The PDK used here is ASAP7 with modified .lib files: the timing, capacitance and power values were changed, while the .lef, .gds and wire RC files are unchanged. All results below are for the modified .lib, and differ from what the original PDK gives.

==> config.mk <==
export PLATFORM = asap7
export DESIGN_NAME = hazard_forward_unit_flat
export DESIGN_NICKNAME = d
export VERILOG_FILES = /design/src/rtl/hazard_forward_unit_if.sv /design/src/rtl/hazard_forward_unit.sv /design/src/flat_wrapper.sv
export SDC_FILE = /design/constraint.sdc
export NUM_CORES = 1
export LEC_CHECK = 0
export ABC_AREA = 0
export BUFFER_PORTS_ARGS = -buffer_cell BUFx2_ASAP7_75t_R
export CORE_MARGIN = 2.5
export CORE_UTILIZATION = 35
export CORNER = TC
export DETAILED_ROUTE_END_ITERATION = 12
export PLACE_DENSITY = 0.84
export SLEW_MARGIN = 15
export SYNTH_ARGS = -nofsm -noshare
export SYNTH_HDL_FRONTEND = slang
export SYNTH_SLANG_ARGS = --single-unit
export TC_NLDM_LIB_FILES = /design/modified/asap7sc7p5t_AO_RVT_TT_nldm_211120.lib /design/modified/asap7sc7p5t_INVBUF_RVT_TT_nldm_220122.lib /design/modified/asap7sc7p5t_OA_RVT_TT_nldm_211120.lib /design/modified/asap7sc7p5t_SIMPLE_RVT_TT_nldm_211120.lib /design/modified/asap7sc7p5t_SEQ_RVT_TT_nldm_220123.lib
export TNS_END_PERCENT = 30
==> constraint.sdc <==
# times in ps, capacitances in fF
create_clock -name CLK -period 130 [get_ports CLK]
set_input_delay 0 -clock CLK [delete_from_list [all_inputs] [get_ports CLK]]
set_output_delay 0 -clock CLK [all_outputs]
set_load 0.5 [all_outputs]
==> src/rtl/hazard_forward_unit_if.sv <==
// Signal bundle between the pipeline control path and hazard_forward_unit.
// STALL_CNT/FWD_CNT are always present; they read zero unless HAZARD_STATS_EN is defined.
interface hazard_forward_unit_if #(
  parameter int unsigned AW      = 5,
  parameter int unsigned NUM_SRC = 2
);
  logic [NUM_SRC*AW-1:0] ARS_EX;
  logic [NUM_SRC*AW-1:0] ARS_ID;
  logic [NUM_SRC-1:0]    SRC_VALID_ID;
  logic [AW-1:0]         ARD_ID_EX;
  logic                  MEMREAD_ID_EX;
  logic [AW-1:0]         ARD_EX_MEM;
  logic                  REGWRITE_EX_MEM;
  logic [AW-1:0]         ARD_MEM_WB;
  logic                  REGWRITE_MEM_WB;
  logic                  FLUSH;
  logic                  MEM_WAIT;
  logic [2*NUM_SRC-1:0]  FORWARD;
  logic                  STALL;
  logic                  BUBBLE;
  logic                  BUSY;
  logic [31:0]           STALL_CNT;
  logic [31:0]           FWD_CNT;

  modport master (
    output ARS_EX, ARS_ID, SRC_VALID_ID, ARD_ID_EX, MEMREAD_ID_EX,
           ARD_EX_MEM, REGWRITE_EX_MEM, ARD_MEM_WB, REGWRITE_MEM_WB,
           FLUSH, MEM_WAIT,
    input  FORWARD, STALL, BUBBLE, BUSY, STALL_CNT, FWD_CNT
  );

  modport slave (
    input  ARS_EX, ARS_ID, SRC_VALID_ID, ARD_ID_EX, MEMREAD_ID_EX,
           ARD_EX_MEM, REGWRITE_EX_MEM, ARD_MEM_WB, REGWRITE_MEM_WB,
           FLUSH, MEM_WAIT,
    output FORWARD, STALL, BUBBLE, BUSY, STALL_CNT, FWD_CNT
  );
endinterface

==> src/rtl/hazard_forward_unit.sv <==
// Operand forwarding selects and load-use stall sequencing for the 5-stage pipeline.
// Optional HAZARD_STATS_EN adds saturating stall-cycle and forward-event counters.
module hazard_forward_unit #(
  parameter int unsigned AW       = 5,
  parameter int unsigned NUM_SRC  = 2,
  parameter int unsigned LOAD_LAT = 1
) (
  input logic                  CLK,
  input logic                  RST,
  hazard_forward_unit_if.slave hif
);

  typedef enum logic {S_IDLE, S_STALL} state_t;

  localparam logic [2:0] LAT_M1 = 3'(LOAD_LAT - 1);

  state_t               state;
  logic [2:0]           cnt;
  logic [2*NUM_SRC-1:0] fwd;
  logic                 hit;
  logic                 stall;
  logic                 bubble;

  always_comb begin
    fwd = '0;
    for (int unsigned i = 0; i < NUM_SRC; i++) begin
      if (hif.REGWRITE_EX_MEM && hif.ARD_EX_MEM != '0 &&
          hif.ARD_EX_MEM == hif.ARS_EX[i*AW +: AW])
        fwd[2*i +: 2] = 2'b10;
      else if (hif.REGWRITE_MEM_WB && hif.ARD_MEM_WB != '0 &&
               hif.ARD_MEM_WB == hif.ARS_EX[i*AW +: AW])
        fwd[2*i +: 2] = 2'b01;
    end
  end

  always_comb begin
    hit = 1'b0;
    for (int unsigned i = 0; i < NUM_SRC; i++) begin
      if (hif.SRC_VALID_ID[i] && hif.ARS_ID[i*AW +: AW] == hif.ARD_ID_EX)
        hit = 1'b1;
    end
    hit = hit && hif.MEMREAD_ID_EX && hif.ARD_ID_EX != '0;
  end

  // MEM_WAIT overrides FLUSH for STALL/BUBBLE; FLUSH still owns the FSM below.
  always_comb begin
    stall  = 1'b0;
    bubble = 1'b0;
    if (RST) begin
      stall  = 1'b0;
      bubble = 1'b0;
    end else if (hif.MEM_WAIT) begin
      stall  = 1'b1;
    end else if (hif.FLUSH) begin
      stall  = 1'b0;
    end else if (state == S_STALL || hit) begin
      stall  = 1'b1;
      bubble = 1'b1;
    end
  end

  always_ff @(posedge CLK or posedge RST) begin
    if (RST) begin
      state <= S_IDLE;
      cnt   <= '0;
    end else if (hif.FLUSH) begin
      state <= S_IDLE;
      cnt   <= '0;
    end else if (!hif.MEM_WAIT) begin
      case (state)
        S_IDLE: begin
          if (hit && LOAD_LAT > 1) begin
            state <= S_STALL;
            cnt   <= LAT_M1;
          end
        end
        S_STALL: begin
          if (cnt == 3'd1) begin
            state <= S_IDLE;
            cnt   <= '0;
          end else begin
            cnt <= cnt - 3'd1;
          end
        end
        default: begin
          state <= S_IDLE;
          cnt   <= '0;
        end
      endcase
    end
  end

  assign hif.FORWARD = RST ? '0 : fwd;
  assign hif.STALL   = stall;
  assign hif.BUBBLE  = bubble;
  assign hif.BUSY    = (state == S_STALL) && !RST;

`ifdef HAZARD_STATS_EN
  logic [31:0] stall_cnt;
  logic [31:0] fwd_cnt;
  logic [31:0] fwd_n;
  logic [32:0] fwd_sum;

  always_comb begin
    fwd_n = '0;
    for (int unsigned i = 0; i < NUM_SRC; i++) begin
      if (fwd[2*i +: 2] != 2'b00)
        fwd_n = fwd_n + 32'd1;
    end
    fwd_sum = {1'b0, fwd_cnt} + {1'b0, fwd_n};
  end

  always_ff @(posedge CLK or posedge RST) begin
    if (RST) begin
      stall_cnt <= '0;
      fwd_cnt   <= '0;
    end else begin
      if (stall && stall_cnt != '1)
        stall_cnt <= stall_cnt + 32'd1;
      fwd_cnt <= fwd_sum[32] ? '1 : fwd_sum[31:0];
    end
  end

  assign hif.STALL_CNT = stall_cnt;
  assign hif.FWD_CNT   = fwd_cnt;
`else
  assign hif.STALL_CNT = '0;
  assign hif.FWD_CNT   = '0;
`endif

endmodule

==> src/flat_wrapper.sv <==
// flat-port wrapper written by rule: the top's interface ports become plain ports
module hazard_forward_unit_flat 
#(
  parameter int unsigned AW       = 5,
  parameter int unsigned NUM_SRC  = 2,
  parameter int unsigned LOAD_LAT = 1
)
  (CLK, RST, hif_ARS_EX, hif_ARS_ID, hif_SRC_VALID_ID, hif_ARD_ID_EX, hif_MEMREAD_ID_EX, hif_ARD_EX_MEM, hif_REGWRITE_EX_MEM, hif_ARD_MEM_WB, hif_REGWRITE_MEM_WB, hif_FLUSH, hif_MEM_WAIT, hif_FORWARD, hif_STALL, hif_BUBBLE, hif_BUSY, hif_STALL_CNT, hif_FWD_CNT);
  hazard_forward_unit_if #(.AW(AW), .NUM_SRC(NUM_SRC)) hif_i ();
  input logic CLK;
  input logic RST;
  input wire logic [$bits(hif_i.ARS_EX)-1:0] hif_ARS_EX;
  input wire logic [$bits(hif_i.ARS_ID)-1:0] hif_ARS_ID;
  input wire logic [$bits(hif_i.SRC_VALID_ID)-1:0] hif_SRC_VALID_ID;
  input wire logic [$bits(hif_i.ARD_ID_EX)-1:0] hif_ARD_ID_EX;
  input wire logic [$bits(hif_i.MEMREAD_ID_EX)-1:0] hif_MEMREAD_ID_EX;
  input wire logic [$bits(hif_i.ARD_EX_MEM)-1:0] hif_ARD_EX_MEM;
  input wire logic [$bits(hif_i.REGWRITE_EX_MEM)-1:0] hif_REGWRITE_EX_MEM;
  input wire logic [$bits(hif_i.ARD_MEM_WB)-1:0] hif_ARD_MEM_WB;
  input wire logic [$bits(hif_i.REGWRITE_MEM_WB)-1:0] hif_REGWRITE_MEM_WB;
  input wire logic [$bits(hif_i.FLUSH)-1:0] hif_FLUSH;
  input wire logic [$bits(hif_i.MEM_WAIT)-1:0] hif_MEM_WAIT;
  output wire logic [$bits(hif_i.FORWARD)-1:0] hif_FORWARD;
  output wire logic [$bits(hif_i.STALL)-1:0] hif_STALL;
  output wire logic [$bits(hif_i.BUBBLE)-1:0] hif_BUBBLE;
  output wire logic [$bits(hif_i.BUSY)-1:0] hif_BUSY;
  output wire logic [$bits(hif_i.STALL_CNT)-1:0] hif_STALL_CNT;
  output wire logic [$bits(hif_i.FWD_CNT)-1:0] hif_FWD_CNT;
  assign hif_i.ARS_EX = hif_ARS_EX;
  assign hif_i.ARS_ID = hif_ARS_ID;
  assign hif_i.SRC_VALID_ID = hif_SRC_VALID_ID;
  assign hif_i.ARD_ID_EX = hif_ARD_ID_EX;
  assign hif_i.MEMREAD_ID_EX = hif_MEMREAD_ID_EX;
  assign hif_i.ARD_EX_MEM = hif_ARD_EX_MEM;
  assign hif_i.REGWRITE_EX_MEM = hif_REGWRITE_EX_MEM;
  assign hif_i.ARD_MEM_WB = hif_ARD_MEM_WB;
  assign hif_i.REGWRITE_MEM_WB = hif_REGWRITE_MEM_WB;
  assign hif_i.FLUSH = hif_FLUSH;
  assign hif_i.MEM_WAIT = hif_MEM_WAIT;
  assign hif_FORWARD = hif_i.FORWARD;
  assign hif_STALL = hif_i.STALL;
  assign hif_BUBBLE = hif_i.BUBBLE;
  assign hif_BUSY = hif_i.BUSY;
  assign hif_STALL_CNT = hif_i.STALL_CNT;
  assign hif_FWD_CNT = hif_i.FWD_CNT;
  hazard_forward_unit #(.AW(AW), .NUM_SRC(NUM_SRC), .LOAD_LAT(LOAD_LAT)) u_core (.CLK(CLK), .RST(RST), .hif(hif_i));
endmodule
==> asap7_excerpts/config.mk <==
# Some lines of asap7/config.mk
# A value set with ?= is a default, which the design's own settings replace.
export DONT_USE_CELLS          = *x1p*_ASAP7* *xp*_ASAP7*
export DONT_USE_CELLS          += SDF* ICG*
export IO_PLACER_H             ?= M4
export IO_PLACER_V             ?= M5
export MIN_ROUTING_LAYER       ?= M2
export MIN_CLK_ROUTING_LAYER   ?= M4
export MAX_ROUTING_LAYER       ?= M7
==> asap7_excerpts/tech.lef <==
# Some lines of asap7/lef/asap7_tech_1x_201209.lef
LAYER M1
  TYPE ROUTING ;
  DIRECTION VERTICAL ;
  PITCH 0.036 ;
  WIDTH 0.018 ;
END M1
LAYER M2
  TYPE ROUTING ;
  DIRECTION HORIZONTAL ;
  WIDTH 0.018 ;
  PITCH 0.045 0.036 ;
END M2
LAYER M3
  TYPE ROUTING ;
  DIRECTION VERTICAL ;
  PITCH 0.036 ;
  WIDTH 0.018 ;
END M3
LAYER M4
  TYPE ROUTING ;
  DIRECTION HORIZONTAL ;
  PITCH 0.048 ;
  WIDTH 0.024 ;
END M4
LAYER M5
  TYPE ROUTING ;
  DIRECTION VERTICAL ;
  PITCH 0.048 ;
  WIDTH 0.024 ;
END M5
LAYER M6
  TYPE ROUTING ;
  DIRECTION HORIZONTAL ;
  PITCH 0.064 ;
  WIDTH 0.032 ;
END M6
LAYER M7
  TYPE ROUTING ;
  DIRECTION VERTICAL ;
  PITCH 0.064 ;
  WIDTH 0.032 ;
  TYPE ROUTING ;
  DIRECTION VERTICAL ;
END M7
# Some lines of asap7/lef/asap7sc7p5t_28_R_1x_220121a.lef
SITE asap7sc7p5t
  CLASS CORE ;
  SIZE 0.054 BY 0.270 ;
END asap7sc7p5t
==> asap7_excerpts/setRC.tcl <==
# Some lines of asap7/setRC.tcl
# Resistance in kohm and capacitance in fF, per um of wire. Final timing uses extracted values instead.
set_layer_rc -layer M2 -resistance 4.62311E-02 -capacitance 1.84542E-01
set_layer_rc -layer M3 -resistance 3.63251E-02 -capacitance 1.53955E-01
set_layer_rc -layer M4 -resistance 2.03083E-02 -capacitance 1.89434E-01
set_layer_rc -layer M5 -resistance 1.93005E-02 -capacitance 1.71593E-01
set_layer_rc -layer M6 -resistance 1.18619E-02 -capacitance 1.76146E-01
set_layer_rc -layer M7 -resistance 1.25311E-02 -capacitance 1.47030E-01
set_wire_rc -signal -resistance 3.23151E-02 -capacitance 1.73323E-01
set_wire_rc -clock -resistance 5.13971E-02 -capacitance 1.44549E-01
==> asap7_excerpts/modified/cells.lib <==
/* modified .lib: these are not the original PDK's values */
/* An excerpt, not the whole library; the values are the modified ones that the flow read. It holds,
   for a selection of cell families, the type with the most instances after synthesis (run 1). It
   also covers part of the worst setup path after synthesis (run 1). Some of that path's arcs have
   their delay table, with only the index points near the path's slews and loads. Where several
   tables fit an arc's edges, the slowest sets its delay; tables that set no delay on this path are
   left out. The other tables are samples, cut to their first index points. All files have the units
   and conditions of the first. Everything else is left out. */
/* /design/modified/asap7sc7p5t_AO_RVT_TT_nldm_211120.lib (modified) */
library (asap7sc7p5t_AO_RVT_TT_nldm_211120) {
  delay_model : table_lookup;
  capacitive_load_unit (1,ff);
  leakage_power_unit : "1pW";
  time_unit : "1ps";
  voltage_unit : "1V";
  nom_voltage : 0.7;
  lu_table_template (delay_template_7x7_x1) {
    variable_1 : input_net_transition;
    variable_2 : total_output_net_capacitance;
  }
  cell (AO32x1_ASAP7_75t_R) {
    area : 0.11664;
    leakage_power () {
      value : 92.7794;
    }
    pin (Y) {
      direction : output;
      function : "(A1 * A2 * A3) + (B1 * B2)";
      max_capacitance : 46.08;
      timing () {
        related_pin : "A1";
        timing_sense : positive_unate;
        timing_type : combinational;
        cell_rise (delay_template_7x7_x1) {
          index_1 ("5, 10, 20");
          index_2 ("0.72, 1.44");
          values ( \
            "20.1137, 23.4497", \
            "21.2892, 24.674", \
            "24.078, 27.4537" \
          );
        }
      }
    }
    pin (A1) {
      direction : input;
      capacitance : 0.653119;
      rise_capacitance : 0.648064;
      fall_capacitance : 0.653119;
    }
    pin (A2) {
      direction : input;
      capacitance : 0.541934;
      rise_capacitance : 0.541934;
      fall_capacitance : 0.537137;
    }
    pin (A3) {
      direction : input;
      capacitance : 0.604925;
      rise_capacitance : 0.604925;
      fall_capacitance : 0.599366;
    }
    pin (B1) {
      direction : input;
      capacitance : 0.575966;
      rise_capacitance : 0.575966;
      fall_capacitance : 0.575948;
    }
    pin (B2) {
      direction : input;
      capacitance : 0.521473;
      rise_capacitance : 0.521473;
      fall_capacitance : 0.514116;
    }
  }
}
/* /design/modified/asap7sc7p5t_INVBUF_RVT_TT_nldm_220122.lib (modified) */
library (asap7sc7p5t_INVBUF_RVT_TT_nldm_211120) {
  lu_table_template (delay_template_7x7_x1) {
    variable_1 : input_net_transition;
    variable_2 : total_output_net_capacitance;
  }
  power_lut_template (power_template_7x7_x1) {
    variable_1 : input_transition_time;
    variable_2 : total_output_net_capacitance;
  }
  cell (BUFx2_ASAP7_75t_R) {
    area : 0.0729;
    leakage_power () {
      value : 111.869;
    }
    pin (Y) {
      direction : output;
      function : "A";
      max_capacitance : 92.16;
      timing () {
        related_pin : "A";
        timing_sense : positive_unate;
        timing_type : combinational;
        cell_rise (delay_template_7x7_x1) {
          index_1 ("5, 10");
          index_2 ("1.44, 2.88");
          values ( \
            "15.2538, 18.2403", \
            "16.855, 19.7787" \
          );
        }
      }
      internal_power () {
        related_pin : "A";
        rise_power (power_template_7x7_x1) {
          index_1 ("5, 10, 20");
          index_2 ("1.44, 2.88, 5.76");
          values ( \
            "0.126869, 0.132936, 0.138415", \
            "0.124208, 0.129771, 0.135976", \
            "0.11867, 0.122221, 0.126205" \
          );
        }
      }
    }
    pin (A) {
      direction : input;
      capacitance : 0.614421;
      rise_capacitance : 0.614421;
      fall_capacitance : 0.614364;
    }
  }
  cell (INVx1_ASAP7_75t_R) {
    area : 0.04374;
    leakage_power () {
      value : 29.6721;
    }
    pin (Y) {
      direction : output;
      function : "!A";
      max_capacitance : 46.08;
      timing () {
        related_pin : "A";
        timing_sense : negative_unate;
        timing_type : combinational;
        cell_rise (delay_template_7x7_x1) {
          index_1 ("5, 10, 20");
          index_2 ("0.72, 1.44");
          values ( \
            "5.45665, 7.77459", \
            "6.87249, 9.17656", \
            "9.15863, 12.0622" \
          );
        }
      }
    }
    pin (A) {
      direction : input;
      capacitance : 0.681921;
      rise_capacitance : 0.681921;
      fall_capacitance : 0.681612;
    }
  }
}
/* /design/modified/asap7sc7p5t_OA_RVT_TT_nldm_211120.lib (modified) */
library (asap7sc7p5t_OA_RVT_TT_nldm_211120) {
  lu_table_template (delay_template_7x7_x1) {
    variable_1 : input_net_transition;
    variable_2 : total_output_net_capacitance;
  }
  cell (OA21x2_ASAP7_75t_R) {
    area : 0.10206;
    leakage_power () {
      value : 119.141;
    }
    pin (Y) {
      direction : output;
      function : "(A1 * B) + (A2 * B)";
      max_capacitance : 92.16;
      timing () {
        related_pin : "A1";
        timing_sense : positive_unate;
        timing_type : combinational;
        cell_rise (delay_template_7x7_x1) {
          index_1 ("5, 10");
          index_2 ("1.44, 2.88, 5.76");
          values ( \
            "19.1418, 22.4886, 28.2975", \
            "20.522, 23.8665, 29.6682" \
          );
        }
      }
    }
    pin (A1) {
      direction : input;
      capacitance : 0.521403;
      rise_capacitance : 0.514316;
      fall_capacitance : 0.521403;
    }
    pin (A2) {
      direction : input;
      capacitance : 0.549798;
      rise_capacitance : 0.548889;
      fall_capacitance : 0.549798;
    }
    pin (B) {
      direction : input;
      capacitance : 0.538295;
      rise_capacitance : 0.538295;
      fall_capacitance : 0.531204;
    }
  }
}
/* /design/modified/asap7sc7p5t_SIMPLE_RVT_TT_nldm_211120.lib (modified) */
library (asap7sc7p5t_SIMPLE_RVT_TT_nldm_211120) {
  lu_table_template (delay_template_7x7_x1) {
    variable_1 : input_net_transition;
    variable_2 : total_output_net_capacitance;
  }
  power_lut_template (power_template_7x7_x1) {
    variable_1 : input_transition_time;
    variable_2 : total_output_net_capacitance;
  }
  cell (AND2x2_ASAP7_75t_R) {
    area : 0.08748;
    pin (Y) {
      direction : output;
      function : "(A * B)";
      max_capacitance : 92.16;
      timing () {
        related_pin : "B";
        timing_sense : positive_unate;
        timing_type : combinational;
        cell_fall (delay_template_7x7_x1) {
          index_1 ("5, 10");
          index_2 ("1.44, 2.88, 5.76");
          values ( \
            "10.074, 11.7141, 14.522", \
            "10.9699, 12.619, 15.4254" \
          );
        }
      }
    }
    pin (A) {
      direction : input;
      capacitance : 0.454326;
      rise_capacitance : 0.454326;
      fall_capacitance : 0.441897;
    }
    pin (B) {
      direction : input;
      capacitance : 0.494743;
      rise_capacitance : 0.494463;
      fall_capacitance : 0.494743;
    }
  }
  cell (AND3x1_ASAP7_75t_R) {
    area : 0.08748;
    pin (Y) {
      direction : output;
      function : "(A * B * C)";
      max_capacitance : 46.08;
      timing () {
        related_pin : "C";
        timing_sense : positive_unate;
        timing_type : combinational;
        cell_rise (delay_template_7x7_x1) {
          index_1 ("20, 40");
          index_2 ("0.72, 1.44, 2.88");
          values ( \
            "13.799, 15.7772, 19.1933", \
            "15.337, 17.3638, 20.8312" \
          );
        }
      }
    }
    pin (A) {
      direction : input;
      capacitance : 0.55437;
      rise_capacitance : 0.553756;
      fall_capacitance : 0.55437;
    }
    pin (B) {
      direction : input;
      capacitance : 0.519834;
      rise_capacitance : 0.519834;
      fall_capacitance : 0.508635;
    }
    pin (C) {
      direction : input;
      capacitance : 0.519153;
      rise_capacitance : 0.519153;
      fall_capacitance : 0.50692;
    }
  }
  cell (AND4x1_ASAP7_75t_R) {
    area : 0.10206;
    leakage_power () {
      value : 58.9618;
    }
    pin (Y) {
      direction : output;
      function : "(A * B * C * D)";
      max_capacitance : 46.08;
    }
    pin (A) {
      direction : input;
      capacitance : 0.558943;
      rise_capacitance : 0.557855;
      fall_capacitance : 0.558943;
    }
    pin (B) {
      direction : input;
      capacitance : 0.51937;
      rise_capacitance : 0.51937;
      fall_capacitance : 0.508699;
    }
    pin (C) {
      direction : input;
      capacitance : 0.516346;
      rise_capacitance : 0.516346;
      fall_capacitance : 0.503925;
    }
    pin (D) {
      direction : input;
      capacitance : 0.533712;
      rise_capacitance : 0.533712;
      fall_capacitance : 0.521514;
    }
  }
  cell (NAND2x1_ASAP7_75t_R) {
    area : 0.08748;
    leakage_power () {
      value : 43.793;
    }
    pin (Y) {
      direction : output;
      function : "(!A) + (!B)";
      max_capacitance : 46.08;
      timing () {
        related_pin : "A";
        timing_sense : negative_unate;
        timing_type : combinational;
        cell_rise (delay_template_7x7_x1) {
          index_1 ("5, 10, 20");
          index_2 ("0.72, 1.44");
          values ( \
            "7.05643, 9.07208", \
            "8.2229, 10.3047", \
            "10.7105, 12.7531" \
          );
        }
      }
    }
    pin (A) {
      direction : input;
      capacitance : 1.36645;
      rise_capacitance : 1.36645;
      fall_capacitance : 1.31648;
    }
    pin (B) {
      direction : input;
      capacitance : 1.36666;
      rise_capacitance : 1.3646;
      fall_capacitance : 1.36666;
    }
  }
  cell (NOR2x1_ASAP7_75t_R) {
    area : 0.08748;
    leakage_power () {
      value : 59.9058;
    }
    pin (Y) {
      direction : output;
      function : "(!A * !B)";
      max_capacitance : 46.08;
      timing () {
        related_pin : "A";
        timing_sense : negative_unate;
        timing_type : combinational;
        cell_rise (delay_template_7x7_x1) {
          index_1 ("10, 20, 40");
          index_2 ("1.44, 2.88, 5.76");
          values ( \
            "9.61018, 13.5326, 21.2937", \
            "11.5207, 15.4641, 23.2447", \
            "14.2226, 18.8721, 26.9822" \
          );
        }
      }
    }
    pin (A) {
      direction : input;
      capacitance : 1.21165;
      rise_capacitance : 1.16613;
      fall_capacitance : 1.21165;
    }
    pin (B) {
      direction : input;
      capacitance : 1.23079;
      rise_capacitance : 1.23079;
      fall_capacitance : 1.2278;
    }
  }
  cell (OR5x1_ASAP7_75t_R) {
    area : 0.11664;
    leakage_power () {
      value : 39.9475;
    }
    pin (Y) {
      direction : output;
      function : "(A) + (B) + (C) + (D) + (E)";
      max_capacitance : 46.08;
      timing () {
        related_pin : "A";
        timing_sense : positive_unate;
        timing_type : combinational;
        cell_rise (delay_template_7x7_x1) {
          index_1 ("5, 10");
          index_2 ("0.72, 1.44, 2.88");
          values ( \
            "10.421, 12.4601, 16.2051", \
            "11.5119, 13.5349, 17.2689" \
          );
        }
      }
    }
    pin (A) {
      direction : input;
      capacitance : 0.733659;
      rise_capacitance : 0.733659;
      fall_capacitance : 0.731722;
    }
    pin (B) {
      direction : input;
      capacitance : 0.666927;
      rise_capacitance : 0.650582;
      fall_capacitance : 0.666927;
    }
    pin (C) {
      direction : input;
      capacitance : 0.664569;
      rise_capacitance : 0.647754;
      fall_capacitance : 0.664569;
    }
    pin (D) {
      direction : input;
      capacitance : 0.665463;
      rise_capacitance : 0.648998;
      fall_capacitance : 0.665463;
    }
    pin (E) {
      direction : input;
      capacitance : 0.71844;
      rise_capacitance : 0.700783;
      fall_capacitance : 0.71844;
    }
  }
  cell (TIEHIx1_ASAP7_75t_R) {
    area : 0.04374;
    leakage_power () {
      value : 0.640088;
    }
    pin (H) {
      direction : output;
      function : "1";
    }
  }
  cell (XNOR2x2_ASAP7_75t_R) {
    area : 0.16038;
    leakage_power () {
      value : 137.191;
    }
    pin (Y) {
      direction : output;
      function : "(A * B) + (!A * !B)";
      max_capacitance : 92.16;
      timing () {
        related_pin : "B";
        timing_sense : negative_unate;
        timing_type : combinational;
        when : "!A";
        cell_fall (delay_template_7x7_x1) {
          index_1 ("5, 10, 20, 40");
          index_2 ("1.44, 2.88, 5.76");
          values ( \
            "29.3514, 32.4941, 37.6036", \
            "30.6273, 33.7409, 38.855", \
            "32.8849, 36.0194, 41.1267", \
            "36.2591, 39.3895, 44.4927" \
          );
        }
      }
      internal_power () {
        related_pin : "B";
        when : "!A";
        rise_power (power_template_7x7_x1) {
          index_1 ("5, 10");
          index_2 ("1.44, 2.88");
          values ( \
            "0.533763, 0.542307", \
            "0.529448, 0.537637" \
          );
        }
      }
    }
    pin (A) {
      direction : input;
      capacitance : 1.07965;
      rise_capacitance : 1.07492;
      fall_capacitance : 1.07965;
    }
    pin (B) {
      direction : input;
      capacitance : 1.04379;
      rise_capacitance : 1.04379;
      fall_capacitance : 0.927705;
    }
  }
}
/* /design/modified/asap7sc7p5t_SEQ_RVT_TT_nldm_220123.lib (modified) */
library (asap7sc7p5t_SEQ_RVT_TT_nldm_220123) {
  lu_table_template (delay_template_7x7) {
    variable_1 : input_net_transition;
    variable_2 : total_output_net_capacitance;
  }
  power_lut_template (passive_power_template_7x1) {
    variable_1 : input_transition_time;
  }
  cell (DFFASRHQNx1_ASAP7_75t_R) {
    area : 0.37908;
    leakage_power () {
      value : 262.585;
    }
    pin (QN) {
      direction : output;
      function : "IQN";
      max_capacitance : 46.08;
      timing () {
        related_pin : "CLK";
        timing_sense : non_unate;
        timing_type : rising_edge;
        cell_fall (delay_template_7x7) {
          index_1 ("5, 10");
          index_2 ("2.88, 5.76");
          values ( \
            "49.0678, 58.8711", \
            "50.3301, 60.1334" \
          );
        }
      }
    }
    pin (CLK) {
      direction : input;
      capacitance : 0.486044;
      rise_capacitance : 0.486044;
      fall_capacitance : 0.484151;
      internal_power () {
        when : "(!D * !RESETN * !SETN * !QN)";
        rise_power (passive_power_template_7x1) {
          index_1 ("5, 10");
          values ( \
            "0.20026, 0.198081" \
          );
        }
      }
    }
    pin (D) {
      direction : input;
      capacitance : 0.589763;
      rise_capacitance : 0.589763;
      fall_capacitance : 0.586693;
    }
    pin (RESETN) {
      direction : input;
      capacitance : 0.776779;
      rise_capacitance : 0.776779;
      fall_capacitance : 0.77419;
    }
    pin (SETN) {
      direction : input;
      capacitance : 1.13342;
      rise_capacitance : 1.1311;
      fall_capacitance : 1.13342;
    }
    ff (IQN,IQNN) {
      clear : "!SETN";
      clocked_on : "CLK";
      next_state : "!D";
      preset : "!RESETN";
    }
  }
}
# results with the modified .lib
=== Word level (Yosys, flattened, before mapping) ===
Cells that the tools add are included.

* Input bits: 44
* Bits in registers: 4
* Logic and storage cells: 50
* Output and inout port bits: 71

* Muxes and demuxes: 21
* Reductions and logical operators: 18
* Add/subtract/negate cells: 1
* Eq/ne operators: 8

{| class="wikitable"
|+ Operators with widths
! kind !! count
|-
| 5-bit equality test || 6
|-
| 5-bit nonzero test || 3
|-
| 1-bit 2-to-1 mux || 14
|-
| 3-bit 2-to-1 mux || 4
|-
| 1-bit logical AND || 11
|-
| 2-bit 2-to-1 mux || 2
|-
| 4-bit 2-to-1 mux || 1
|-
| 3-bit by 1-bit equality test with 1-bit output, second input constant || 1
|-
| 3-bit by 1-bit subtractor with 3-bit output, second input constant || 1
|-
| 2-bit != test, second input constant || 1
|-
| 2-bit AND reduction || 1
|-
| 2-bit nonzero test || 1
|-
| 1-bit zero test || 1
|-
| 1-bit logical OR || 1
|}

=== Longest topological paths before layout ===
Gate-level depths: netlist (run 1).

* Depth in word-level cells: 11
* Mapped depth: 4
* Depth with buffers taken out: 4

=== Worst setup path after synthesis (run 1) ===
OpenSTA, ideal clock, no wires.

* Path type: register to register
* From: register u_core.state
* To: register u_core.cnt[2]
* Data required time: 124.9 ps
* Buffers on the path: 0
* Arrival: 125.7 ps
* Cell stages (with the launch flop): 5
* Clock period less this slack: 130.8 ps
* Setup time: 5.1 ps
* Path slack: -0.8 ps
* Cell sequence: DFFASRHQNx1 NOR2x1 AND3x1 XNOR2x2 AND2x2

* Cells in the longest elaborated chain, start to end: 2

{| class="wikitable"
|+ Ends and longest elaborated chain
! item !! line !! source
|-
| start, declared || hazard_forward_unit.sv:17 || <nowiki>state_t state;</nowiki>
|-
| start signal, assigned || hazard_forward_unit.sv:64 || <nowiki>state <= S_IDLE;</nowiki>
|-
| start signal, assigned || hazard_forward_unit.sv:67 || <nowiki>state <= S_IDLE;</nowiki>
|-
| start signal, assigned || hazard_forward_unit.sv:73 || <nowiki>state <= S_STALL;</nowiki>
|-
| 2-bit nonzero test (no line) || n/a ||
|-
| 2-bit AND reduction (no line) || n/a ||
|-
| end signal, assigned || hazard_forward_unit.sv:82 || <nowiki>cnt <= cnt - 3'd1;</nowiki>
|-
| end, declared || hazard_forward_unit.sv:18 || <nowiki>logic [2:0] cnt;</nowiki>
|}

No other way between the ends.
A chain may end at the register's enable or synchronous reset.

=== Worst setup path after layout (run 1) ===
* From: register u_core.state
* To: output port hif_STALL

* Cells in the longest elaborated chain, start to end: 5

{| class="wikitable"
|+ Ends and longest elaborated chain
! item !! line !! source
|-
| 1-bit logical OR || hazard_forward_unit.sv:56 || <nowiki>end else if (state == S_STALL || hit) begin</nowiki>
|-
| 1-bit 2-to-1 mux || hazard_forward_unit.sv:56 ||
|-
| 1-bit 2-to-1 mux || hazard_forward_unit.sv:54 || <nowiki>end else if (hif.FLUSH) begin</nowiki>
|-
| 1-bit 2-to-1 mux || hazard_forward_unit.sv:52 || <nowiki>end else if (hif.MEM_WAIT) begin</nowiki>
|-
| 1-bit 2-to-1 mux || hazard_forward_unit.sv:49 || <nowiki>if (RST) begin</nowiki>
|-
| end, declared || flat_wrapper.sv:24 || <nowiki>output wire logic [$bits(hif_i.STALL)-1:0] hif_STALL;</nowiki>
|}

No other way between the ends.

=== Cells and area after synthesis (run 1), for the excerpt's cell types ===
{| class="wikitable"
|+ Instances and area
! cell type !! count !! total area (um^2)
|-
| BUFx2 || 64 || 4.666
|-
| XNOR2x2 || 18 || 2.887
|-
| AND4x1 || 8 || 0.816
|-
| NOR2x1 || 5 || 0.437
|-
| INVx1 || 5 || 0.219
|-
| DFFASRHQNx1 || 4 || 1.516
|-
| OR5x1 || 3 || 0.350
|-
| AND2x2 || 3 || 0.262
|-
| AO32x1 || 2 || 0.233
|-
| OA21x2 || 2 || 0.204
|-
| AND3x1 || 2 || 0.175
|-
| NAND2x1 || 1 || 0.087
|-
| TIEHIx1 || 1 || 0.044
|-
| types not in the excerpt (8) || 23 || 3.135
|-
| total || 141 || 15.032
|}

=== Slew, load and delay along the worst setup path after synthesis (run 1) ===
OpenSTA, ideal clock, no wires.

* Path type: register to register
* Launch clock arrival: 0.0 ps

{| class="wikitable"
|+ Arc by arc
! cell type !! timing arc !! transitions !! slew at the input (ps) !! fanout !! load capacitance (fF) !! cell delay (ps) !! output arrival (ps)
|-
| DFFASRHQNx1 || CLK to QN || rise to fall || 0.0 || 4 || 4.47 || 53.2 || 53.2
|-
| NOR2x1 || A to Y || fall to rise || 35.2 || 3 || 2.82 || 17.9 || 71.1
|-
| AND3x1 || C to Y || rise to rise || 21.7 || 2 || 1.59 || 16.3 || 87.4
|-
| XNOR2x2 || B to Y || rise to fall || 10.9 || 1 || 0.49 || 28.8 || 116.1
|-
| AND2x2 || B to Y || fall to fall || 7.6 || 1 || 0.59 || 9.6 || 125.7
|}

* Arrival: 125.7 ps
* Data required time: 124.9 ps
* Path slack: -0.8 ps

# results with the modified .lib
==> results_dict.tcl, run 1 <==
set metrics [dict create \
    status "finished with violations" \
    violations "setup timing" \
    drv_cap 0 \
    worstMarginPinSlew_ps 36.8 \
    fp.dieH_um 11.6 \
    crit_fanout 2 \
    preCtsSetupSlack_ps -0.480 \
    synth-simple-area-share_pct 18.0 \
    cts_tree "built" \
    syn_inst 141 \
    layout.nets 246 \
    ys_ff_latch 4 \
    core-area_um2 40.2 \
    grt_setup_unrepaired "yes" \
    drt-wirelength-per-cell_um 2.14 \
    num-fill-cells 238 \
    ys_seq_area_share_pct 10.1 \
    fin_crit_sh_pct 112 \
    fp-row-count 23 \
    initial_core_util_pct 37.4 \
    cp_data_required_time_ps 130 \
    grt_max_degree 7 \
    skew_ps 1.46 \
    via_per_inst 4.82 \
    htreeDepth 1 \
    ys_types 21 \
    synth_xor_xnor_area_share_pct 34.5 \
    diodes 0 \
    finalWorstSetupSlack_ps -15.6 \
    min_path_type "input pin to register" \
    dpl_cell_area_um2 18.3 \
    gr-total-overflow 0 \
    clock-sinks 4 \
    first_iter_violations 13 \
    synth_comb_area_leader "XOR/XNOR gates" \
    period_minus_slack_ps 146 \
    design_area_um2 19.0 \
    setup_violations 4 \
    root_buffer "BUFx2" \
    io_pins 115 \
    clk_pin_slew_worst_paths_ps 9 \
    max_slew_margin_pct 88.5 \
    die_width_um 11.6 \
    crit_start "u_core.state" \
    synth_warnings 1 \
    cp.arrival_ps 146 \
    start_kind "register" \
    firstDrtPassIters 2 \
    rr_startpoint "u_core.state" \
    drc 0 \
    powerDensity_mw_per_mm2 7600 \
    synth_compound_area_share_pct 4.27 \
    grt_pass1_wl_um 736 \
    hold_start "hif_FLUSH" \
    avgSynthCellArea_um2 0.107 \
    cp-end-kind "output port" \
    final_antenna_net_count 0 \
    vdd_ir_drop_max_mv 1.94 \
    hold_viol 0 \
    portBuffers 50 \
    drt-total-wl_um 526 \
    crit_type "register to output port" \
    layout-drive-gt1-share_pct 46.0 \
    clk_latency_ps 31 \
    gp_congestion 0.494 \
    dieArea_um2 133 \
    grt_use_total_pct 4.55 \
    grt_pass1_vias 1292 \
    netlist_area_um2 15.0 \
    leakage_nw 9.01 \
    detailed_place_hpwl_um 504 \
    synthAdderAreaFrac_pct 0 \
    area_growth_pct 26.4 \
    cts_buffer_depth 2 \
    vias 1185 \
    cts_made_buffers 3 \
    fmaxAchievable_mhz 6870 \
    report.final.slew_viol_count 0 \
]
-- routing by layer --
| metal | vias up | global-route usage [%] | share of wire [%] | routed length, µm |
|---|---|---|---|---|
| M7 | - | 0 | 0 | 0 |
| M3 | 136 | 6.73 | 34 | 180 |
| M2 | 524 | 5.55 | 23 | 122 |
| M5 | 0 | 6.97 | 28 | 146 |
| M6 | 0 | 0 | 0 | 0 |
| M1 | 442 | - | - | - |
| M4 | 83 | 4.29 | 15 | 77 |
-- flip-flops by register name, summed over array words and instances, names as in the netlist --
name          cells
u_core.cnt        3
u_core.state      1
-- critical path, cell delays in order, from the launching register on --
cell	delay, ps
DFFASRHQNx1	45
NOR2x1	11
OA21x2	22
AO21x1	20
BUFx3	15
-- synth_stat cells --
cell type	instances	area share, %
AND2x2	3	1.7
AND3x1	2	1.2
AND4x1	8	5.4
AND5x1	1	0.78
AO21x1	1	0.58
AO32x1	2	1.6
AOI21x1	1	0.78
BUFx2	64	31
DFFASRHQNx1	4	10
INVx1	5	1.5
NAND2x1	1	0.58
NOR2x1	5	2.9
OA21x2	2	1.4
OR3x1	3	1.7
OR4x1	2	1.4
OR5x1	3	2.3
TIEHIx1	1	0.29
TIELOx1	1	0.29
XNOR2x1	4	4.7
XNOR2x2	18	19
XOR2x2	10	11
-- path summary, 6_finish.rpt --
| check | to | slack (ps) | cells past startpoint |
|---|---|---|---|
| worst max-delay path | hif_STALL | -16 | 4 |
| worst min-delay path | u_core.state | 4 | 4 |
| worst max register to register | u_core.cnt[2] | -11 | 5 |
| worst min register to register | u_core.state | 62 | 3 |
| max in group asynchronous | u_core.cnt[0] | 98 | 3 |
| min in group asynchronous | u_core.state | 11 | 3 |
-- cells in the final DEF (no fill, tap or decap), types with 3 or more instances in the layout --
master / instances
XOR2x2: 10
NOR2x1: 3
OR5x1: 3
AND4x1: 8
TIELOx1: 64
AND2x2: 3
XNOR2x1: 4
TIEHIx1: 4
BUFx3: 4
OR3x1: 3
BUFx2: 52
DFFASRHQNx1: 4
XNOR2x2: 18
INVx1: 5
-- logic make-up (layout without fill, tap and decap cells) --
| logic type | count (synthesis) | in the layout |
|---|---|---|
| buffers and inverters | 69 | 62 |
| XOR/XNOR | 32 | 32 |
| AND/OR/NAND/NOR | 28 | 28 |
| AO/OA/AOI/OAI | 6 | 6 |
| flip-flops | 4 | 4 |
| other | 2 | 68 |
-- per-stage QoR --
stage | setup TNS (ps) | utilization (%) | hold slack, ps | cells | power [mW]
5_1_grt | -64.9 | 47.2 | 4.04 | 246 | 0.154
3_5_place_dp | -0.480 | 45.5 | 22.5 | 240 | 0.108
3_3_place_gp | 0 | 45.5 | 22.4 | 240 | 0.107
6_report | -37.5 | 47.2 | 4.31 | 246 | 0.144
2_1_floorplan | -0.830 | - | -2.71 | 207 | 0.0989
4_1_cts | -40.6 | 47.1 | 3.66 | 246 | 0.141
-- power breakdown --
group                switching, mW  internal, mW  total, mW
registers      0.00000000000000157        0.0148     0.0148
clock network               0.0149        0.0169     0.0318
logic                       0.0446        0.0531     0.0977
total                       0.0595        0.0848      0.144
-- final cells by class --
type / instances / area (µm²) / share of cell area, %
multi-input combinational: 66 / 8.66 / 45.6
timing repair buffer: 54 / 4.07 / 21.4
tie: 68 / 2.97 / 15.7
sequential: 4 / 1.52 / 7.98
tap: 46 / 1.34 / 7.06
clock buffer: 3 / 0.219 / 1.15
inverter: 5 / 0.219 / 1.15
-- what timing repair did --
item	4_1_cts	5_1_grt
hold buffers	2	0
gates cloned	0	0
pin swaps	3	0
resized for setup	5	1
endpoints found under the hold margin	7	0
setup endpoints to repair	4	6
setup buffers	1	0
No activity file was read; power rests on OpenSTA's default activity.
==> run 2, diff against run 1 <==
Settings changed: CELL_PAD_IN_SITES_DETAIL_PLACEMENT set to 1, CELL_PAD_IN_SITES_GLOBAL_PLACEMENT set to 2, CORE_MARGIN 2.5 to not set, CORE_UTILIZATION 35 to 17, PLACE_DENSITY 0.84 to 0.83.
# results with the modified .lib
==> run 2 against run 1 <==
  * The run still ends with setup timing unresolved
  * Total power shrank 0.60%
  * Clock power grew 2%
  * Sequential share of layout area shrank 0.24 points
  * Flip-flop and latch count is the same
  * Clock skew shrank 0.26 ps
  * Largest power group unchanged
==> results_dict.tcl, run 2 (same netlist as run 1, synthesis figures left out) <==
set metrics [dict create \
    status "finished with violations" \
    violations "setup timing" \
    clock-sinks 4 \
    via_per_inst 4.38 \
    largest_reg_flops 3 \
    min_path_type "input pin to register" \
    gr-total-overflow 0 \
    seq_area_um2 1.52 \
    reg.largest.list "u_core.cnt (3), u_core.state (1)" \
    multiInputGateArea_um2 8.60 \
    crit_type "register to output port" \
    drt-total-wl_um 391 \
    layout-drive-gt1-share_pct 45.5 \
    fmaxAchievable_mhz 6810 \
    cts_made_buffers 3 \
    detailed_place_hpwl_um 372 \
    leakage_nw 8.96 \
    io_pins 115 \
    power_switching_mw 0.0586 \
    slowest_delay_ps 45 \
    drv_cap 0 \
    crit_fanout 2 \
    start_kind "register" \
    powerDensity_mw_per_mm2 7330 \
    grt_setup_unrepaired "yes" \
    cp.arrival_ps 147 \
    grt_max_degree 7 \
    period_minus_slack_ps 147 \
    diodes 0 \
    portBuffers 50 \
    core-area_um2 85.8 \
    initial_core_util_pct 17.5 \
    timing.hold.ws_ps 4.33 \
    layout_common_cells "TIELOx1, BUFx2, XNOR2x2" \
    cts_tree "built" \
    clk_latency_ps 31 \
    grt_use_total_pct 3.63 \
    final_util_pct 22.8 \
    layout.nets 246 \
    skew_ps 1.20 \
    crit_path_cell_trace "NOR2x1 > OA21x2 > AO21x1 > BUFx3" \
    htreeDepth 1 \
    fin_crit_sh_pct 113 \
    drt-wirelength-per-cell_um 1.46 \
    root_buffer "BUFx2" \
    vdd_ir_drop_max_mv 1.03 \
    worstMarginPinSlew_ps 37.0 \
    fp-row-count 34 \
    report.final.slew_viol_count 0 \
    max_slew_margin_pct 88.4 \
    final_antenna_net_count 0 \
    comb_power_share_pct 67.2 \
    internal_power_mw 0.0849 \
    setup_violations 4 \
    gp_congestion 0.570 \
    grt_pass1_vias 1394 \
    slowest_stage "DFFASRHQNx1" \
    clk_pin_slew_worst_paths_ps 9 \
    first_iter_violations 16 \
    area_growth_pct 30.3 \
    finalWorstSetupSlack_ps -16.9 \
    cts_buffer_depth 2 \
    swShare_pct 40.8 \
    finalPower_mw 0.143 \
    top_register "u_core.cnt" \
    num-fill-cells 499 \
    drc 0 \
    vias 1173 \
    dieArea_um2 130 \
    die_width_um 11.4 \
    fp.dieH_um 11.4 \
    p_seq_share_pct 10.3 \
    firstDrtPassIters 4 \
    clockPowerShare_pct 22.5 \
    final_common_cell "TIELOx1" \
    cp-end-kind "output port" \
    cp_data_required_time_ps 130 \
    grt_pass1_wl_um 609 \
    hold_viol 0 \
    preCtsSetupSlack_ps 0.237 \
]
## run 2: area by class of cell
type / count / area share (%)
tap: 68 / 10.1
timing repair buffer: 54 / 20.8
inverter: 5 / 1.12
sequential: 4 / 7.74
tie: 68 / 15.2
multi-input combinational: 66 / 43.9
clock buffer: 3 / 1.12
## run 2: worst max-delay path: cells and delay by family (launching register included)
| family | cells | cell delay [ps] |
|---|---|---|
| compound gates | 2 | 43 |
| simple gates | 1 | 11 |
| buf+inv | 1 | 16 |
| flops | 1 | 45 |
## run 2: metrics by stage
stage               setup TNS, ps  area, µm²  cells
finish                      -36.3       19.6    268
global placement                0       19.0    262
CTS                         -38.4       19.6    268
global route                -59.9       19.6    268
floorplan                  -0.830       17.9    207
detailed placement              0       19.0    262
## run 2: final timing paths
path,from,end,slack [ps],cells past startpoint
min in group asynchronous,RST,u_core.cnt[1],10,3
hold / removal,hif_FLUSH,u_core.state,4,4
setup / recovery,u_core.state,hif_STALL,-17,4
hold reg to reg,u_core.cnt[1],u_core.state,64,3
setup reg to reg,u_core.state,u_core.cnt[2],-10,5
max in group asynchronous,RST,u_core.cnt[0],100,3
## run 2: routing by layer
layer  global-route usage, %  part of all wire (%)  up-vias  routed length [µm]
M7                         0                     0        -                   0
M6                         0                     0        0                   0
M5                      4.51                    20        0                  77
M4                      1.92                    12       72                  47
M3                      6.11                    38      123                 149
M2                      5.79                    30      536                 116
M1                         -                     -      442                   -
## run 2: timing repair
| action | 4_1_cts | 5_1_grt |
|---|---|---|
| resized for setup | 5 | 0 |
| hold buffers | 2 | 0 |
| hold endpoints to repair | 7 | 0 |
| setup buffers | 1 | 0 |
| setup endpoints to repair | 3 | 5 |
| pin swaps | 4 | 1 |
## run 2: power by group through the flow
| stage | sequential, mW | combinational (mW) | clock (mW) |
|---|---|---|---|
| floorplan | 0.0150 | 0.0839 | 0 |
| global placement | 0.0150 | 0.0931 | 0 |
| detailed placement | 0.0150 | 0.0937 | 0 |
| CTS | 0.0148 | 0.0952 | 0.0332 |
| global route | 0.0148 | 0.103 | 0.0354 |
| finish | 0.0148 | 0.0964 | 0.0323 |
==> run 3, diff against run 2 <==
Settings changed: BUFFER_PORTS_ARGS -buffer_cell BUFx2_ASAP7_75t_R to not set, CORE_UTILIZATION 17 to 28, DONT_BUFFER_PORTS set to 1, PLACE_DENSITY 0.83 to 0.82.
# results with the modified .lib
==> run 3 against run 2 <==
  * The flow still finishes with violations (setup timing)
  * Fmax is 5.5% higher
  * Via count down 16%
  * Clock skew down 0.061 ps
  * Largest cell class unchanged
==> results_dict.tcl, run 3 (same netlist as run 1, synthesis figures left out) <==
set metrics [dict create \
    drt-wirelength-per-cell_um 1.71 \
    cts_made_buffers 3 \
    core-area_um2 51.2 \
    start_kind "register" \
    dieArea_um2 87.0 \
    cts_buffer_depth 2 \
    leakage_nw 5.87 \
    gp_congestion 0.537 \
    fmaxAchievable_mhz 7180 \
    drc 0 \
    layout_common_cells "TIELOx1, XNOR2x2, XOR2x2" \
    max_slew_margin_pct 88.4 \
    area_growth_pct 4.27 \
    hold_viol 0 \
    detailed_place_hpwl_um 330 \
    final_common_cell "TIELOx1" \
    powerDensity_mw_per_mm2 7110 \
    layout.nets 200 \
    final_util_pct 30.6 \
    htreeDepth 1 \
    vdd_ir_drop_max_mv 1.42 \
    portBuffers 0 \
    cts_tree "built" \
    num-fill-cells 348 \
    gr-total-overflow 0 \
    grt_use_total_pct 4.78 \
    crit_fanout 2 \
    cp.arrival_ps 139 \
    wl_m4_um 64 \
    root_buffer "BUFx2" \
    crit_type "register to output port" \
    initial_core_util_pct 29.4 \
    worstMarginPinSlew_ps 37.2 \
    vias 980 \
    period_minus_slack_ps 139 \
    fp.dieH_um 9.33 \
    clk_latency_ps 30 \
    grt_max_degree 7 \
    grt_setup_unrepaired "yes" \
    final_antenna_net_count 0 \
    drt-total-wl_um 353 \
    largest_reg_flops 3 \
    grt_pass1_vias 1198 \
    cp_data_required_time_ps 130 \
    min_path_type "input pin to asynchronous set/reset pin" \
    skew_ps 1.14 \
    reg2reg_depth 5 \
    clock-sinks 4 \
    r2r_slack_ps -3 \
    finalPower_mw 0.112 \
    grt_pass1_wl_um 518 \
    multiInputGateArea_um2 8.60 \
    io_pins 115 \
    fp-row-count 26 \
    firstDrtPassIters 3 \
    status "finished with violations" \
    violations "setup timing" \
    die_width_um 9.33 \
    wl_m2_um 90 \
    m3_length_um 116 \
    diodes 0 \
    setup_violations 2 \
    report.final.slew_viol_count 0 \
    cp-end-kind "output port" \
    clk_pin_slew_worst_paths_ps 9 \
    top_register "u_core.cnt" \
    reg.largest.list "u_core.cnt (3), u_core.state (1)" \
    seq_area_um2 1.52 \
    first_iter_violations 10 \
    layout-drive-gt1-share_pct 29.2 \
    finalWorstSetupSlack_ps -9.28 \
    drv_cap 0 \
    via_per_inst 4.76 \
    fin_crit_sh_pct 107 \
]
[run 3: cell types whose count changed in the layout (fill, tap and decap cells not counted)]
cell / change
BUFx2: -44
BUFx3: -1
BUFx6f: -1
[run 3: layout make-up]
cell class                 instances  area share (%)
timing repair buffer               8            4.00
tap                               52            9.67
sequential                         4            9.67
tie                               68            19.0
multi-input combinational         66            54.9
inverter                           5            1.40
clock buffer                       3            1.40
[run 3: metrics by stage]
stage | hold WS (ps) | TNS (ps) | setup slack, ps | instances | instance area [µm²]
after floorplan | -2.71 | -0.830 | -0.830 | 207 | 17.9
after global placement | 1.55 | 0 | 9.24 | 196 | 14.9
after detailed placement | 1.63 | 0 | 7.98 | 196 | 14.9
after CTS | 2.49 | -14.4 | -10.7 | 206 | 15.7
after global routing | 3.70 | -21.6 | -14.1 | 206 | 15.7
final | 2.47 | -12.6 | -9.28 | 206 | 15.7
[run 3: final timing paths]
check,endpoint,from
min,u_core.cnt[1],RST
max in group asynchronous,u_core.cnt[0],RST
max reg2reg,u_core.cnt[2],u_core.state
max,hif_STALL,u_core.state
min in group CLK,u_core.state,hif_FLUSH
min reg2reg,u_core.state,u_core.cnt[2]
[run 3: power breakdown]
part	total (mW)	internal (mW)	switching [mW]
clock	0.0312	0.0170	0.0143
sequential	0.0148	0.0148	0.00000000000000167
combinational	0.0655	0.0415	0.0240
total	0.111	0.0732	0.0383
[run 3: what timing repair did]
action	CTS	global route
resized for setup	1	0
cloned	0	0
endpoints found under the setup margin	2	3
setup buffers	2	0
hold endpoints to repair	8	0
hold buffers	5	0
pin swaps	3	1
[run 3: worst max-delay path, cell delays in order (launching register included)]
cell and delay [ps]:
DFFASRHQNx1 42, BUFx3 19, NOR2x1 7, OA21x2 21, AO21x1 19
[run 3: metal layers]
metal,global-route usage [%],vias to the layer above,part of all wire (%)
M7,0,-,0
M6,0,0,0
M5,6.02,0,23
M4,3.80,73,18
M3,7.42,130,33
M2,7.17,426,25
M1,-,351,-
